File: src/rtl/layer_pkg.sv
// layer_pkg: shared state encodings for the layer arbiter
package layer_pkg;
  typedef enum logic {eEMPTY, eFULL} buf_state_e;
  typedef enum logic {eIDLE, eLOCKED} lock_state_e;
endpackage

File: src/rtl/rr_priority_select.sv
// rr_priority_select: first set request at or after ptr, wrapping modulo N_REQ
module rr_priority_select #(
  parameter int N_REQ = 4,
  localparam int ID_W = $clog2(N_REQ)
) (
  input  logic [N_REQ-1:0] req,
  input  logic [ID_W-1:0]  ptr,
  output logic [ID_W-1:0]  sel,
  output logic             any
);
  logic [ID_W-1:0] k;
  always_comb begin
    sel = '0;
    any = 1'b0;
    k   = '0;
    for (int i = N_REQ - 1; i >= 0; i--) begin
      k = ID_W'((int'(ptr) + i) % N_REQ);
      if (req[k]) begin
        sel = k;
        any = 1'b1;
      end
    end
  end
endmodule

File: src/rtl/rr_layer_arbiter.sv
// rr_layer_arbiter: round-robin packet-locked arbiter feeding a single-entry output register
module rr_layer_arbiter
  import layer_pkg::*;
#(
  parameter int N_REQ = 4,
  parameter int WIDTH = 16,
  localparam int ID_W = $clog2(N_REQ)
) (
  input  logic                   clk_i,
  input  logic                   reset_i,
  input  logic [N_REQ-1:0]       valid_i,
  input  logic [N_REQ-1:0]       last_i,
  input  logic [N_REQ*WIDTH-1:0] data_i,
  output logic [N_REQ-1:0]       ready_o,
  output logic                   valid_o,
  input  logic                   ready_i,
  output logic [WIDTH-1:0]       data_r_o,
  output logic [ID_W-1:0]        id_r_o,
  output logic                   last_r_o
);
  buf_state_e      buf_q, buf_d;
  lock_state_e     lock_q, lock_d;
  logic [ID_W-1:0] owner_q, owner_d, rr_ptr, rr_ptr_d, pick, sel;
  logic            any, space, grant_en, accept, last_sel;
  rr_priority_select #(.N_REQ(N_REQ)) u_sel (
    .req(valid_i),
    .ptr(rr_ptr),
    .sel(pick),
    .any(any)
  );
  always_comb begin
    space    = (buf_q == eEMPTY) || ready_i;
    sel      = (lock_q == eLOCKED) ? owner_q : pick;
    grant_en = (lock_q == eLOCKED) || any;
    last_sel = last_i[sel];
    accept   = space && grant_en && valid_i[sel];
    ready_o  = (reset_i && space && grant_en) ? N_REQ'(1) << sel : '0;
    valid_o  = buf_q == eFULL;
    buf_d    = accept ? eFULL : (ready_i ? eEMPTY : buf_q);
    lock_d   = accept ? (last_sel ? eIDLE : eLOCKED) : lock_q;
    owner_d  = (accept && !last_sel) ? sel : owner_q;
    rr_ptr_d = (accept && last_sel) ? ((sel == ID_W'(N_REQ - 1)) ? '0 : sel + ID_W'(1)) : rr_ptr;
  end
  always_ff @(posedge clk_i or negedge reset_i) begin
    if (!reset_i) begin
      buf_q    <= eEMPTY;
      lock_q   <= eIDLE;
      owner_q  <= '0;
      rr_ptr   <= '0;
      data_r_o <= '0;
      id_r_o   <= '0;
      last_r_o <= 1'b0;
    end else begin
      buf_q   <= buf_d;
      lock_q  <= lock_d;
      owner_q <= owner_d;
      rr_ptr  <= rr_ptr_d;
      if (accept) begin
        data_r_o <= data_i[sel*WIDTH +: WIDTH];
        id_r_o   <= sel;
        last_r_o <= last_sel;
      end
    end
  end
endmodule

File: config.mk
export PLATFORM = asap7
export DESIGN_NAME = rr_layer_arbiter
export DESIGN_NICKNAME = d
export VERILOG_FILES = /design/src/rtl/layer_pkg.sv /design/src/rtl/rr_priority_select.sv /design/src/rtl/rr_layer_arbiter.sv
export SDC_FILE = /design/constraint.sdc
export NUM_CORES = 1
export LEC_CHECK = 0
export BUFFER_PORTS_ARGS = -buffer_cell BUFx4_ASAP7_75t_R
export CAP_MARGIN = 20
export CORE_MARGIN = 1
export CORE_UTILIZATION = 45
export CORNER = TC
export DETAILED_ROUTE_END_ITERATION = 10
export PLACE_DENSITY = 0.82
export SETUP_SLACK_MARGIN = 15.0
export SKIP_LAST_GASP = 1
export SYNTH_ARGS = -nofsm -noshare
export SYNTH_HDL_FRONTEND = slang
export SYNTH_SLANG_ARGS = --single-unit
export TNS_END_PERCENT = 20
File: constraint.sdc
# times in ps, capacitances in fF
create_clock -name clk_i -period 450 [get_ports clk_i]
set_clock_uncertainty 10 [all_clocks]
set_input_delay 135 -clock clk_i [delete_from_list [all_inputs] [get_ports clk_i]]
set_output_delay 135 -clock clk_i [all_outputs]
set_load 0.5 [all_outputs]
==> results.cfg, run 1 <==
[floorplan]
die_width_um = 10.3
io_pins = 99
start_util_pct = 46.2
rows = 30
chipHeight_um = 10.3
die-area_sq_um = 106
core_area_sq_um = 66.9

[clock_tree]
cts-htree-levels = 1
clk_latency_ps = 50
numCtsBuffers = 3
clock_sink_count = 25
clkTransAtPathRegs_ps = 39
cts_tree = done
ctsRootBufferMaster = BUFx2
cts_max_path_buffers = 2

[final_layout]
finalNonFillerCells = 469
fin_area_sq_um = 46.4
utilization_pct = 69.4
syn2layout_area_growth_pct = 50.1
layout-drive-gt1-share_pct = 47.2
final_nets = 485
insertedDiodeCount = 0

[synthesis]
ys_types = 33
avgSynthCellArea_sq_um = 0.118
synth_seq_cells = 25
synth-seq-area-share_pct = 30.6
syn_area_sq_um = 30.9
syn-instance-count = 263
synth_top_area_cell = DFFASRHQNx1
yosys_warnings = 1
synth_top_area_share_pct = 30.6
synth_top_cells_by_area = DFFASRHQNx1, OA211x2, NAND2x1, INVx1, OR4x1

[hold_path]
hold_path.class = register to register

[worst_setup_path]
crit_required_ps = 305
critPathCaptureType = output port
cp_max_fo = 4
worst-setup-path-type = input pin to output port
start_kind = input pin
arrival_ps = 311

[drt]
ant_nets = 0
vias = 2973
drt-total-wl_um = 784
drc = 0
drt_pass1_iterations = 5
vias_per_cell = 6.34
drt_iter0_markers = 93
wl_per_cell_um = 1.67

[global_route]
grt_util_m3_pct = 17.6
use_m2_pct = 20.4
grt.total_usage_pct = 9.03
first_global_vias = 2803
grt_pass1_wl_mm = 1.28
m4_usage_pct = 3.26
grt.overflow.total = 0
grt_max_degree = 33
grt-busiest-layer = M2

[sta]
tns_ps = -11.8
period_needed_ps = 456
worst_slew_pin_slew_ps = 92.0
fmax_mhz = 2190
fin_crit_sh_pct = 101
whs_ps = 43.9
slew_headroom_pct = 71.2
setup_violations = 2
finalHoldViolations = 0
finalMaxSlewViolations = 0
rsz0062_at_grt = true
finalWorstSetupSlack_ps = -5.95

[power_and_ir_drop]
leakagePower_nw = 37.0
peakVddDrop_v = 0.00467
power_density_mw_per_mm2 = 15800

[status]
failed_checks = setup timing
status = finished with violations

[placed_design]
numPortBuffers = 98
dp_hpwl_um = 646
dpl_cell_area_sq_um = 45.0
post-place-cells = 458
gp_congestion = 0.548

[run]
cap_violations = 0
## kinds of logic after synthesis
kind of cell,synth area share [%]
AOI/OAI and AO/OA,29.7
xor gates and xnor gates,0.519
buffers and inverters,14.3
DFF,30.6
other,0.141
and+or+nand+nor,24.7
## where the power goes
group / internal [mW] / switching [mW]
Clock: 0.00911 / 0.0192
Sequential: 0.118 / 0.0255
Combinational: 0.299 / 0.262
Total: 0.427 / 0.307
## registers in the layout (all words and copies together), names as in the netlist
register and cells:
valid_o 1, owner_q 2, last_r_o 1, lock_q 1
data_r_o 16, rr_ptr 2, id_r_o 2
## critical path, cell delays in order
cell and delay (ps):
BUFx12f 14, AND2x4 17, OR4x1 44, AND3x1 25, AOI21x1 19, AND4x1 37, BUFx4f 19
## cells in the final DEF (no fill, tap or decap), types with 2 or more instances in the layout
| cell | n |
|---|---|
| AND2x2 | 3 |
| AND4x1 | 5 |
| AO21x1 | 7 |
| AOI211x1 | 2 |
| AOI21x1 | 5 |
| BUFx12f | 2 |
| BUFx2 | 4 |
| BUFx3 | 31 |
| BUFx4 | 92 |
| BUFx4f | 4 |
| BUFx6f | 7 |
| DFFASRHQNx1 | 25 |
| INVx1 | 59 |
| NAND2x1 | 38 |
| NOR3x1 | 2 |
| OA211x2 | 34 |
| OA21x2 | 5 |
| OAI21x1 | 17 |
| OR2x2 | 4 |
| OR4x1 | 21 |
| TIEHIx1 | 25 |
## metrics by stage
| stage | total power, mW | worst slack [ps] |
|---|---|---|
| 2_1_floorplan | 0.583 | -3.32 |
| 3_3_place_gp | 0.683 | -18.9 |
| 3_5_place_dp | 0.691 | -25.0 |
| 4_1_cts | 0.730 | 1.44 |
| 5_1_grt | 0.762 | -10.5 |
| 6_report | 0.733 | -5.95 |
## cells in the mapped netlist
cell	number
AND2x2	4
AND3x1	1
AND4x1	5
AND5x1	1
AO21x1	7
AO221x1	1
AO22x1	1
AO32x1	2
AOI211x1	2
AOI21x1	5
AOI22x1	1
BUFx12f	1
BUFx2	12
BUFx3	1
BUFx6f	4
DFFASRHQNx1	25
INVx1	60
NAND2x1	38
NOR2x1	1
NOR2x2	1
NOR3x1	2
OA211x2	34
OA21x2	5
OA22x2	1
OA31x2	1
OAI21x1	17
OAI22x1	1
OR2x2	4
OR3x1	1
OR4x1	21
OR5x1	1
TIEHIx1	1
XNOR2x2	1
## worst paths after layout
path                                  start            to  slack [ps]  cells past startpoint
worst max-delay path             valid_i[0]    ready_o[2]          -6                      7
worst min-delay path            data_r_o[4]   data_r_o[4]          44                      1
worst max register to register    rr_ptr[0]   data_r_o[2]          25                     11
worst min register to register  data_r_o[4]   data_r_o[4]          44                      1
max in group asynchronous           reset_i  data_r_o[12]         304                      2
min in group asynchronous           reset_i  data_r_o[10]         101                      2
## timing repair
action,4_1_cts,5_1_grt
setup endpoints to repair,4,4
gates cloned,0,0
setup buffers,5,2
gates resized for setup,16,0
pin swaps,10,2
hold buffers,0,0
## metal layers
metal  wire length, um  part of all wire, %
M7                   0                    0
M6                   0                    0
M5                  35                  4.5
M4                  96                   12
M3                 363                   46
M2                 288                   37
## layout make-up
type                            count  area [sq um]
Sequential cell                    25          9.48
Fill cell                         363          20.5
Inverter                           60          2.65
Timing Repair Buffer              136          14.1
Tap cell                           60          1.75
Clock buffer                        4         0.292
Multi-Input combinational cell    159          17.0
Tie cell                           25          1.09
Note: power is estimated with default switching activity, not from simulation.
==> run 2: changes to the inputs <==
Settings changed: REMOVE_ABC_BUFFERS from default to 1.
==> run 2 against run 1 <==
Largest power group unchanged. The run still ends with setup timing unresolved. Worst setup slack better by 1.1 ps. Fmax up 0.24%. Register-to-register slack worse by 2 ps. Core utilization up 0.17 points.
==> results.cfg, run 2 (synthesis results as in run 1) <==
[placed_design]
gp_congestion = 0.552
numPortBuffers = 98
dp_hpwl_um = 645
dpl_cell_area_sq_um = 45.3

[final_layout]
syn2layout_area_growth_pct = 50.5
fin_area_sq_um = 46.5
final_common_cell = BUFx4
largest_reg_flops = 16
utilization_pct = 69.5
layout-drive-gt1-share_pct = 47.6
top_register = data_r_o
insertedDiodeCount = 0
layout_common_cells = BUFx4, INVx1, NAND2x1
final_nets = 486

[sta]
finalHoldViolations = 0
setup_violations = 4
finalMaxSlewViolations = 0
rsz0062_at_grt = true
worst_slew_pin_slew_ps = 97.1
finalWorstSetupSlack_ps = -4.88
fmax_mhz = 2200
fin_crit_sh_pct = 101
period_needed_ps = 455
slew_headroom_pct = 69.7

[floorplan]
chipHeight_um = 10.3
io_pins = 99
core_area_sq_um = 66.9
die-area_sq_um = 106
die_width_um = 10.3
rows = 30
start_util_pct = 46.2

[drt]
vias = 2944
drt-total-wl_um = 774
drt_iter0_markers = 59
wl_per_cell_um = 1.65
vias_per_cell = 6.26
ant_nets = 0
drt_pass1_iterations = 4
drc = 0

[worst_setup_path]
crit_required_ps = 305
path_delay_family = simple AND/OR/NAND/NOR gates
critical_path.max_stage_delay_ps = 38
critPathBufInv = 2
slowest_stage = AO221x1
worst-setup-path-type = input pin to output port
arrival_ps = 310
cp_max_fo = 5
start_kind = input pin
path_cells = BUFx12f, AND2x2, AO21x1, AO221x1, NAND2x1, AND4x1, BUFx4f
r2r_cells = 9
critPathCaptureType = output port
crit_cells = 7

[global_route]
grt.total_usage_pct = 8.99
grt_max_degree = 20
first_global_vias = 2901
grt.overflow.total = 0
grt_pass1_wl_mm = 1.28

[hold_path]
worstHoldPathCells = 1
hold_path.class = register to register

[clock_tree]
clk_latency_ps = 50
ctsRootBufferMaster = BUFx2
clock_sink_count = 25
clkTransAtPathRegs_ps = 43
ctsHoldBuffers = 0
numCtsBuffers = 3
cts_tree = done
cts_max_path_buffers = 2
cts-htree-levels = 1

[power_and_ir_drop]
power_mw = 0.745
power_density_mw_per_mm2 = 16000
leakagePower_nw = 37.2
peakVddDrop_v = 0.00448

[status]
failed_checks = setup timing
status = finished with violations

[run]
cap_violations = 0
-- run 2: final timing paths --
path	from	to	slack (ps)
max reg2reg	rr_ptr[0]	data_r_o[7]	23
max in group asynchronous	reset_i	owner_q[0]	302
min	data_r_o[0]	data_r_o[0]	44
max	valid_i[0]	ready_o[3]	-5
min reg2reg	data_r_o[0]	data_r_o[0]	44
min in group asynchronous	reset_i	id_r_o[1]	70
-- run 2: layout make-up --
cell class,instances,area (sq um)
fillers,362,20.4
multi-input cells,159,17.0
repair buffers,137,14.2
flip-flops and latches,25,9.48
inverters,60,2.67
well taps,60,1.75
tie cells,25,1.09
clock buffers,4,0.292
-- run 2: routing by layer --
layer	global-route usage (%)	vias up	wire [um]
M2	18.2	1525	261
M1	-	1165	-
M4	3.29	53	83
M3	18.6	201	381
M5	3.70	0	48
M6	0	0	0
M7	0	-	0
-- run 2: power breakdown --
| group | leakage, nW | switching (mW) | internal (mW) |
|---|---|---|---|
| logic | 32.4 | 0.264 | 0.307 |
| registers | 4.46 | 0.0264 | 0.118 |
| clock network | 0.273 | 0.0198 | 0.00912 |
| total | 37.2 | 0.311 | 0.434 |
-- run 2: timing repair --
action,CTS,global route
cloned,0,0
pin swaps,8,3
setup buffers,5,0
resized for setup,13,2
endpoints found under the setup margin,4,13
-- run 2: worst reg2reg max path: stages (launching register included) --
cell	delay, ps
DFFASRHQNx1	83
AND2x4	31
OR4x1	42
AO32x2	47
BUFx3	28
OA211x2	35
AO32x1	46
BUFx6f	32
OR4x1	47
OAI21x1	10
-- run 2: per-stage QoR --
| step | TNS, ps | setup WS (ps) | hold slack [ps] | instances |
|---|---|---|---|---|
| after floorplan | -7033 | -284 | 44.8 | 269 |
| after global placement | -616 | -26.3 | 46.4 | 461 |
| after detailed placement | -815 | -35.4 | 46.5 | 461 |
| after CTS | -11.5 | -4.09 | 44.2 | 470 |
| after global routing | -37.6 | -10.5 | 45.9 | 470 |
| final | -14.2 | -4.88 | 43.9 | 470 |
